--- config.mk ---
export PLATFORM = ihp-sg13g2
export DESIGN_NAME = pc_fetch_unit
export DESIGN_NICKNAME = d
export VERILOG_FILES = /design/src/rtl/pc_pkg.sv /design/src/rtl/pc_ras.sv /design/src/rtl/pc_fetch_unit.sv
export SDC_FILE = /design/constraint.sdc
export NUM_CORES = 1
export LEC_CHECK = 0
export BUFFER_PORTS_ARGS = -buffer_cell sg13g2_buf_4
export CAP_MARGIN = 0
export CORE_ASPECT_RATIO = 1.2
export CORE_UTILIZATION = 35
export CTS_BUF_LIST = sg13g2_buf_8
export CTS_CLUSTER_SIZE = 5
export DETAILED_ROUTE_END_ITERATION = 8
export HOLD_SLACK_MARGIN = 0.06
export PLACE_DENSITY = 0.52
export SLEW_MARGIN = 15
export SYNTH_ARGS = -nofsm -noshare
export SYNTH_HDL_FRONTEND = slang
export SYNTH_SLANG_ARGS = --single-unit
--- constraint.sdc ---
create_clock -name clock -period 1.8 [get_ports clock]
set_input_delay 0.18 -clock clock [delete_from_list [all_inputs] [get_ports clock]]
set_output_delay 0.18 -clock clock [all_outputs]
set_load 0.02 [all_outputs]
--- src/rtl/pc_pkg.sv ---
// Shared types and constants for the RV32I fetch program counter.
// Optional return-address stack is enabled with the PC_RAS_EN macro.
package pc_pkg;

  // Index into the flag vector {EQ,NE,0,0,LT,GE,LTU,GEU}
  typedef enum logic [2:0] {
    BGEU = 3'd0,
    BLTU = 3'd1,
    BGE  = 3'd2,
    BLT  = 3'd3,
    BNE  = 3'd6,
    BEQ  = 3'd7
  } branch_code_e;

  typedef enum logic [1:0] {
    BOOT  = 2'd0,
    RUN   = 2'd1,
    FAULT = 2'd2
  } pc_state_e;

  localparam int INC_NORMAL = 4;
  localparam int INC_COMP   = 2;

endpackage

--- src/rtl/pc_ras.sv ---
// Circular return-address stack: a push when full overwrites the oldest entry.
// Built only when PC_RAS_EN is defined.
module pc_ras #(
  parameter int dataW     = 32,
  parameter int RAS_DEPTH = 4
) (
  input  logic             clock,
  input  logic             reset,
  input  logic             push,
  input  logic             pop,
  input  logic [dataW-1:0] push_data,
  output logic [dataW-1:0] top,
  output logic             empty
);

  localparam int PW = (RAS_DEPTH > 1) ? $clog2(RAS_DEPTH) : 1;
  localparam int CW = $clog2(RAS_DEPTH + 1);

  logic [dataW-1:0] mem_q [RAS_DEPTH];
  logic [dataW-1:0] mem_d [RAS_DEPTH];
  logic [PW-1:0]    ptr_q, ptr_d, ptr_inc;
  logic [CW-1:0]    cnt_q, cnt_d;

  assign ptr_inc = ptr_q + PW'(1);

  always_comb begin
    mem_d = mem_q;
    ptr_d = ptr_q;
    cnt_d = cnt_q;
    if (push && pop && (cnt_q != '0)) begin
      // Call-through-return: replace the top in place
      mem_d[ptr_q] = push_data;
    end else if (push) begin
      ptr_d        = ptr_inc;
      mem_d[ptr_inc] = push_data;
      if (cnt_q != CW'(RAS_DEPTH)) cnt_d = cnt_q + CW'(1);
    end else if (pop && (cnt_q != '0)) begin
      ptr_d = ptr_q - PW'(1);
      cnt_d = cnt_q - CW'(1);
    end
  end

  always_ff @(posedge clock or negedge reset) begin
    if (!reset) begin
      for (int i = 0; i < RAS_DEPTH; i++) mem_q[i] <= '0;
      ptr_q <= '0;
      cnt_q <= '0;
    end else begin
      mem_q <= mem_d;
      ptr_q <= ptr_d;
      cnt_q <= cnt_d;
    end
  end

  assign top   = mem_q[ptr_q];
  assign empty = (cnt_q == '0);

endmodule

--- src/rtl/pc_fetch_unit.sv ---
// RV32I fetch program counter with valid/ready handshake, trap and misalign redirect.
// Define PC_RAS_EN to add the return-address stack (pc_ras).
module pc_fetch_unit
  import pc_pkg::*;
#(
  parameter int               dataW      = 32,
  parameter logic [dataW-1:0] RESET_VEC  = 32'h0000_0000,
  parameter logic [dataW-1:0] TRAP_VEC   = 32'h0000_0100,
  parameter bit               COMPRESSED = 1'b0,
  parameter int               RAS_DEPTH  = 4
) (
  input  logic             clock,
  input  logic             reset,
  input  logic             EQ,
  input  logic             NE,
  input  logic             LT,
  input  logic             LTU,
  input  logic             GE,
  input  logic             GEU,
  input  logic             TestBranch,
  input  logic             AlwaysBranch,
  input  logic             AbsoluteBranch,
  input  logic [2:0]       BranchType,
  input  logic [dataW-1:0] BranchAddr,
  input  logic             InsCompressed,
  input  logic             IsCall,
  input  logic             IsReturn,
  input  logic             Trap,
  input  logic             FetchReady,
  output logic             FetchValid,
  output logic [dataW-1:0] ProgAddr,
  output logic             MisalignTrap,
  output logic [dataW-1:0] MisalignAddr,
  output logic             RasEmpty
);

  pc_state_e        state_q, state_d;
  logic [dataW-1:0] pc_q, pc_d;
  logic [dataW-1:0] mis_addr_q, mis_addr_d;
  logic             mis_trap_q, mis_trap_d;
  logic             trap_pend_q, trap_pend_d;

  logic [7:0]       flags;
  logic             taken, fire, misaligned, br_commit;
  logic [dataW-1:0] incr, seq_pc, br_off, tgt_br, tgt;
  logic [dataW-1:0] ras_top;
  logic             ras_empty, use_ret;

  assign flags  = {EQ, NE, 1'b0, 1'b0, LT, GE, LTU, GEU};
  assign taken  = (TestBranch & flags[BranchType]) | AlwaysBranch;
  assign incr   = (COMPRESSED && InsCompressed) ? dataW'(INC_COMP) : dataW'(INC_NORMAL);
  assign seq_pc = pc_q + incr;
  assign br_off = BranchAddr & ~dataW'(1);
  assign tgt_br = AbsoluteBranch ? br_off : (pc_q + br_off);

`ifdef PC_RAS_EN
  logic ras_push, ras_pop;

  assign use_ret  = IsReturn & ~ras_empty;
  assign ras_push = br_commit & IsCall;
  assign ras_pop  = br_commit & use_ret;

  pc_ras #(
    .dataW    (dataW),
    .RAS_DEPTH(RAS_DEPTH)
  ) u_ras (
    .clock    (clock),
    .reset    (reset),
    .push     (ras_push),
    .pop      (ras_pop),
    .push_data(seq_pc),
    .top      (ras_top),
    .empty    (ras_empty)
  );
`else
  localparam int unused_ras_depth = RAS_DEPTH;
  logic unused_ras;

  assign use_ret    = 1'b0;
  assign ras_top    = '0;
  assign ras_empty  = 1'b1;
  assign unused_ras = IsCall ^ IsReturn ^ br_commit;
`endif

  assign tgt        = use_ret ? ras_top : tgt_br;
  assign misaligned = !COMPRESSED && tgt[1];
  assign fire       = (state_q == RUN) && FetchReady;
  // Only a clean taken branch may touch the RAS; trap and misalign redirects never do
  assign br_commit  = fire && !(Trap || trap_pend_q) && taken && !misaligned;

  always_comb begin
    state_d     = state_q;
    pc_d        = pc_q;
    mis_addr_d  = mis_addr_q;
    mis_trap_d  = 1'b0;
    trap_pend_d = trap_pend_q;
    unique case (state_q)
      BOOT, FAULT: begin
        state_d = RUN;
        if (Trap) trap_pend_d = 1'b1;
      end
      RUN: begin
        if (fire) begin
          trap_pend_d = 1'b0;
          if (Trap || trap_pend_q) begin
            pc_d = TRAP_VEC;
          end else if (taken) begin
            if (misaligned) begin
              pc_d       = TRAP_VEC;
              mis_addr_d = tgt;
              mis_trap_d = 1'b1;
              state_d    = FAULT;
            end else begin
              pc_d = tgt;
            end
          end else begin
            pc_d = seq_pc;
          end
        end
      end
      default: state_d = BOOT;
    endcase
  end

  always_ff @(posedge clock or negedge reset) begin
    if (!reset) begin
      state_q     <= BOOT;
      pc_q        <= RESET_VEC;
      mis_addr_q  <= '0;
      mis_trap_q  <= 1'b0;
      trap_pend_q <= 1'b0;
    end else begin
      state_q     <= state_d;
      pc_q        <= pc_d;
      mis_addr_q  <= mis_addr_d;
      mis_trap_q  <= mis_trap_d;
      trap_pend_q <= trap_pend_d;
    end
  end

  assign FetchValid   = (state_q == RUN);
  assign ProgAddr     = pc_q;
  assign MisalignTrap = mis_trap_q;
  assign MisalignAddr = mis_addr_q;
  assign RasEmpty     = ras_empty;

endmodule

==> out/results.ini, run 1 <==
[floorplanning]
placementRows=52
die_area_mm2=0.0466
tap_cells=0
core_area_mm2=0.0324
die_h_um=233
fp.dieW_um=200
start_util_pct=35.4
pin_count=118

[worst_setup_path]
worst_path_largest_cell_delay_ns=0.19
cp-end-kind=register
crit_arrival_ns=2.04
critPathRequiredTime_ns=1.90
worstSetupPathType=register to register
worst-path-max-fanout=5
startpoint_type=register
cp_slowest_cell=nor4_2
crit_path_cell_trace=or2_2, and2_2, nor4_2, buf_2, o21ai_1, buf_2, buf_1, nand3_1, o21ai_1, buf_1, or2_1, nand3_1, nand3_1, xnor2_1, o21ai_1

[place]
gp_congestion=0.496
hpwl_mm=26.1
dp_slack_ns=-0.274
port_buffers=111

[drt]
antenna_left=0
num_vias=7394
dr.max_layer_used=Metal5
wl_metal2_mm=17.8
dr.pass1.iters=5
wl_metal4_um=974
routed_wl_mm=32.2
route.detailed.drc=0
drtIter0Drc=371
viasPerCell=5.96
drt-wirelength-per-cell_um=25.9
dr_wl_metal3_mm=13.4

[sta]
final_max_slew_viol_count=0
grt_setup_unrepaired=yes
slew_headroom_pct=88.9
period_minus_slack_ns=1.94
setup_ws_ns=-0.144
fmax_ghz=0.514
skew_ns=0.00581
timing.final.crit_share_pct=108
setup_viol=38
holdWs_ns=0.163
drv_fanout=1
hold_violations=0
worst_pin_slew_ns=0.278

[outcome]
status=finished with violations
violations=max-fanout violations, negative setup slack

[clock_tree]
cts.hold.buffers_added=0
insertion_delay_ns=0.23
clock-sinks=67
numCtsBuffers=17
clkSlewWorstSetupHoldPaths_ns=0.03
cts_tree=done
cts_buffer_depth=2
cts_root_buf=buf_8
htreeDepth=4

[final_layout]
antenna_cells=0
layout-drive-gt1-share_pct=18.8
fin_nets=1281
syn_to_final_growth_pct=33.1
final_cell_mix=buf_1 (249), buf_4 (122), o21ai_1 (109)
final_common_cell=buf_1

[global_routing]
grt_pass1_vias=7280
gr-usage-all-layers_pct=9.17
overflow=0
antenna_found_initial=0
grt_max_degree=17
grt_pass1_wl_mm=49.3

[synth]
ys_ff_latch=67
synthTopCellsByArea=dfrbpq_1 (29%), o21ai_1 (8.6%), a21oi_1 (5.3%)
yosysTopAreaCellShare_pct=28.7
syn_inst=892
yosysWarnings=1
syn_avg_cell_area_um2=12.8
ys_seq_area_share_pct=28.7
synth.distinct_cells=44
syn-cell-area_mm2=0.0114
yosysTopAreaCell=dfrbpq_1
syn_nets=943

[power_and_ir_drop]
ir_drop_mv=12.3
p_total_uw=5760
leakage_uw=1.14
pwr_density_cell_mw_per_mm2=378

[min_path]
hold_class=input pin to register

[job]
cap_violations=0

[through the flow]
stage	cell area [um^2]	instances	TNS, ns	util (%)
3_5_place_dp	14300	1192	-6.55	44.2
5_1_grt	15200	1241	-9.40	47.1
2_1_floorplan	11500	892	-1.25	-
4_1_cts	15100	1236	-4.14	46.5
3_3_place_gp	14300	1192	-6.14	44.2
6_report	15200	1241	-3.52	47.1
[synth_stat cells, drive strengths merged]
cell and n:
or2 14, nor3 44, or3 3, tielo 1, a221oi 12, nor2 74
a22oi 26, o21ai 109, nand4 16, xnor2 33, dfrbpq 67, a21o 23
tiehi 1, xor2 20, nor2b 9, or4 7, and3 10, inv 40
mux2 17, nand3b 5, and2 21, mux4 1, nand2 85, and4 7
nand3 52, buf 93, nand2b 17, a21oi 69, nor4 16
[path summary, 6_finish.rpt]
kind / start / end / slack, ns / depth (start not counted)
min in group asynchronous: reset / ProgAddr[4]$_DFFE_PN0P_ / 0.19 / 1
min reg2reg: state_q[0]$_DFFE_PN0P_ / state_q[0]$_DFFE_PN0P_ / 0.26 / 1
min: Trap / trap_pend_q$_DFFE_PN0P_ / 0.16 / 3
max reg2reg: ProgAddr[4]$_DFFE_PN0P_ / MisalignAddr[15]$_DFFE_PN0P_ / -0.14 / 15
max: ProgAddr[4]$_DFFE_PN0P_ / MisalignAddr[15]$_DFFE_PN0P_ / -0.14 / 15
max in group asynchronous: reset / MisalignAddr[15]$_DFFE_PN0P_ / 1.08 / 3
[layout make-up]
type | count | area (um^2)
inverters | 40 | 220
multi-input cells | 690 | 7100
tie cells | 2 | 14.5
clock inverters | 13 | 70.8
repair buffers | 412 | 4150
fillers | 2091 | 17100
clock buffers | 17 | 401
flip-flops and latches | 67 | 3290
[cells by family after synthesis]
group	share of synthesized area [%]
xor gates and xnor gates	6.72
DFF	28.7
other	0.127
buffers and inverters	10.8
AOI/OAI and AO/OA	20.8
muxes	3.03
and+or+nand+nor	29.9
[sequential cells by signal, indices dropped and copies added (netlist names)]
name          count
MisalignAddr     32
trap_pend_q       1
state_q           2
ProgAddr         31
MisalignTrap      1
[where the power goes]
group | internal (uW) | switching, uW
clock network | 709 | 502
registers | 2460 | 153
logic | 928 | 1010
[worst max-delay path, delay by kind of cell (launching register included)]
family / cells / cell delay [ns]
AND/OR/NAND/NOR: 7 / 0.71
buffers and inverters: 4 / 0.42
AO/OA/AOI/OAI: 3 / 0.33
flip-flops: 1 / 0.18
XOR/XNOR: 1 / 0.17
[timing repair]
action | in CTS | in global routing
setup endpoints to repair | 36 | 48
pin swaps | 41 | 45
resized for setup | 29 | 23
setup buffers | 16 | 12
[metal layers]
metal	global-route usage, %	vias to the layer above
Metal1	-	3840
Metal2	23.3	3378
Metal3	14.1	173
Metal4	0.112	3
Metal5	0	-
Note: power is estimated with default switching activity, not from simulation.
==> run 2: changes to the inputs <==
--- a/config.mk
+++ b/config.mk
@@ -7,13 +7,14 @@
 export LEC_CHECK = 0
 export BUFFER_PORTS_ARGS = -buffer_cell sg13g2_buf_4
 export CAP_MARGIN = 0
+export CELL_PAD_IN_SITES_DETAIL_PLACEMENT = 0
+export CELL_PAD_IN_SITES_GLOBAL_PLACEMENT = 1
 export CORE_ASPECT_RATIO = 1.2
 export CORE_UTILIZATION = 35
-export CTS_BUF_LIST = sg13g2_buf_8
 export CTS_CLUSTER_SIZE = 5
 export DETAILED_ROUTE_END_ITERATION = 8
 export HOLD_SLACK_MARGIN = 0.06
-export PLACE_DENSITY = 0.52
+export PLACE_DENSITY = 0.67
 export SLEW_MARGIN = 15
 export SYNTH_ARGS = -nofsm -noshare
 export SYNTH_HDL_FRONTEND = slang
==> run 2 against run 1 <==
Compared with the run above:
- the run still ends with max-fanout violations, negative setup slack unresolved
- worst setup slack got worse by 0.041 ns
- non-clock buffer count decreased by 12
- critical path depth decreased by 2
- design area increased by 1.1%
- first-iteration DRC count decreased by 10%
- global-route usage decreased by 0.17 points
- clock power increased by 63%
- final cell count decreased by 0.81%
- via count decreased by 0.85%
- sequential power about the same
- critical path type unchanged
- critical endpoint is now ProgAddr[31]$_DFFE_PN0P_
- largest power group unchanged
==> out/results.ini, run 2 (synthesized netlist as in run 1, its figures left out) <==
[outcome]
status=finished with violations
violations=max-fanout violations, negative setup slack

[sta]
setup_tns_ns=-3.45  ; +0.0762 ns
slew_headroom_pct=89.2  ; +0.32 points
fmax_ghz=0.504  ; -2.1%
drv_fanout=1  ; unchanged
skew_ns=0.0124  ; +0.00659 ns
hold_violations=0  ; unchanged
holdWs_ns=0.0968  ; -0.0659 ns
period_minus_slack_ns=1.98  ; +0.0409 ns
setup_viol=34  ; -11%
setup_ws_ns=-0.185  ; -0.0409 ns
final_max_slew_viol_count=0  ; unchanged
grt_setup_unrepaired=yes
worst_pin_slew_ns=0.270  ; -0.00813 ns
timing.final.crit_share_pct=110  ; +2.3 points

[worst_setup_path]
crit_arrival_ns=2.17  ; +0.13 ns
reg2reg_depth=13  ; -2
worst-path-max-fanout=6  ; +1
timing.rr.start=ProgAddr[4]$_DFFE_PN0P_
startpoint_type=register
worstSetupPathType=register to register
startpoint=ProgAddr[4]$_DFFE_PN0P_
cp-end-kind=register
critPathRequiredTime_ns=1.98  ; +0.08 ns

[global_routing]
antenna_found_initial=0  ; unchanged
grt.metal3_usage_pct=14.7  ; +0.57 points
gr-usage-all-layers_pct=9.00  ; -0.17 points
overflow=0  ; unchanged
grt_max_degree=17  ; unchanged
grt_pass1_wl_mm=48.1  ; -2.4%
use_metal4_pct=0.205  ; +0.093 points
grt_pass1_vias=7388  ; +1.5%
grt_most_used_layer=Metal2
metal2_usage_pct=21.8  ; -1.6 points

[job]
cap_violations=0  ; unchanged

[final_layout]
largest_reg_flops=32  ; unchanged
final_cell_mix=buf_1 (238), buf_4 (119), o21ai_1 (109)
layout-drive-gt1-share_pct=18.9  ; +0.15 points
syn_to_final_growth_pct=34.7
post-route-util_pct=47.6  ; +0.54 points
fin_area_mm2=0.0154  ; +1.1%
antenna_cells=0  ; unchanged
final_common_cell=buf_1
fin_nets=1269  ; -0.94%
fillers=2085  ; -0.29%

[clock_tree]
cts_root_buf=buf_8
cts_tree=done
cts_buffer_depth=2  ; unchanged
clock-sinks=67  ; unchanged
numCtsBuffers=17  ; unchanged
htreeDepth=4  ; unchanged
clkSlewWorstSetupHoldPaths_ns=0.03  ; about the same
insertion_delay_ns=0.31  ; +0.08 ns

[drt]
viasPerCell=5.96  ; about the same
route.detailed.drc=0  ; unchanged
drt-wirelength-per-cell_um=25.3  ; -2.4%
wl_metal2_mm=16.4  ; -7.8%
num_vias=7331  ; -0.85%
routed_wl_mm=31.2  ; -3.2%
antenna_left=0  ; unchanged
wl_metal4_um=880  ; -9.7%
dr.pass1.iters=5  ; unchanged
dr_wl_metal3_mm=13.8  ; +3.5%
drtIter0Drc=333  ; -10%

[floorplanning]
fp.dieW_um=200  ; unchanged
start_util_pct=35.4  ; unchanged
pin_count=118  ; unchanged
placementRows=52  ; unchanged
die_area_mm2=0.0466  ; unchanged
tap_cells=0  ; unchanged
die_h_um=233  ; unchanged
core_area_mm2=0.0324  ; unchanged

[power_and_ir_drop]
ir_drop_mv=11.6  ; -6.1%
pwr_density_cell_mw_per_mm2=421  ; +11%
leakage_uw=1.14  ; -0.53%
p_total_uw=6490  ; +13%

[min_path]
hold_class=input pin to asynchronous set/reset pin

[place]
gp_congestion=0.526  ; +6.0%
port_buffers=111  ; unchanged
placed_cell_area_mm2=0.0142  ; -0.84%
hpwl_mm=25.3  ; -3.0%

-- run 2: cell count changes in the layout (fill, tap and decap cells not counted), moves of 2 or more --
cell and change:
buf_1 -11, buf_16 +15, buf_2 +7, buf_4 -3, buf_8 -19, nand2_1 +2
nand2_2 -2, nor4_1 +2, nor4_2 -2
-- run 2: layout make-up --
class	instances	area (um^2)	area share [%]
clock buffers	19	764	4.96
tie cells	2	14.5	0.0942
flip-flops and latches	67	3290	21.4
inverters	40	220	1.42
repair buffers	400	3970	25.8
clock inverters	13	70.8	0.459
multi-input cells	690	7080	45.9
-- run 2: final timing paths --
| kind | endpoint | slack [ns] |
|---|---|---|
| max | ProgAddr[31]$_DFFE_PN0P_ | -0.18 |
| min | ProgAddr[26]$_DFFE_PN0P_ | 0.1 |
| max reg2reg | ProgAddr[31]$_DFFE_PN0P_ | -0.18 |
| min reg2reg | state_q[0]$_DFFE_PN0P_ | 0.28 |
| max in group asynchronous | MisalignAddr[15]$_DFFE_PN0P_ | 1.10 |
| min in group clock | MisalignAddr[28]$_DFFE_PN0P_ | 0.11 |
-- run 2: critical path, stage by stage (launching register included) --
cell      delay [ns]
dfrbpq_2        0.19
or2_2           0.14
and2_2          0.09
nor4_2          0.19
o21ai_1         0.13
a221oi_1        0.18
buf_2           0.14
buf_8           0.08
a21o_2          0.13
a21oi_2         0.09
and2_1          0.09
a221oi_1        0.16
a21o_1          0.14
and3_1          0.11
-- run 2: stage by stage --
stage | setup slack (ns) | instances
6_report | -0.185 | 1231
5_1_grt | -0.357 | 1231
4_1_cts | -0.200 | 1220
3_5_place_dp | -0.369 | 1176
3_3_place_gp | -0.309 | 1176
2_1_floorplan | -0.181 | 892
-- run 2: metal layers --
layer	share of wire [%]	vias up
Metal3	44	144
Metal1	-	3824
Metal4	2.8	2
Metal2	53	3361
Metal5	0.035	-
-- run 2: timing repair --
action / CTS / global route
setup buffers: 16 / 12
setup endpoints to repair: 36 / 43
pin swaps: 45 / 58
hold buffers: 0 / 1
gates resized for setup: 17 / 30
hold endpoints to repair: 0 / 1
-- run 2: where the power goes --
part           total [uW]  switching [uW]  internal (uW)
Combinational        1910            1010            902
Clock                1970             603           1370
Sequential           2610             152           2460
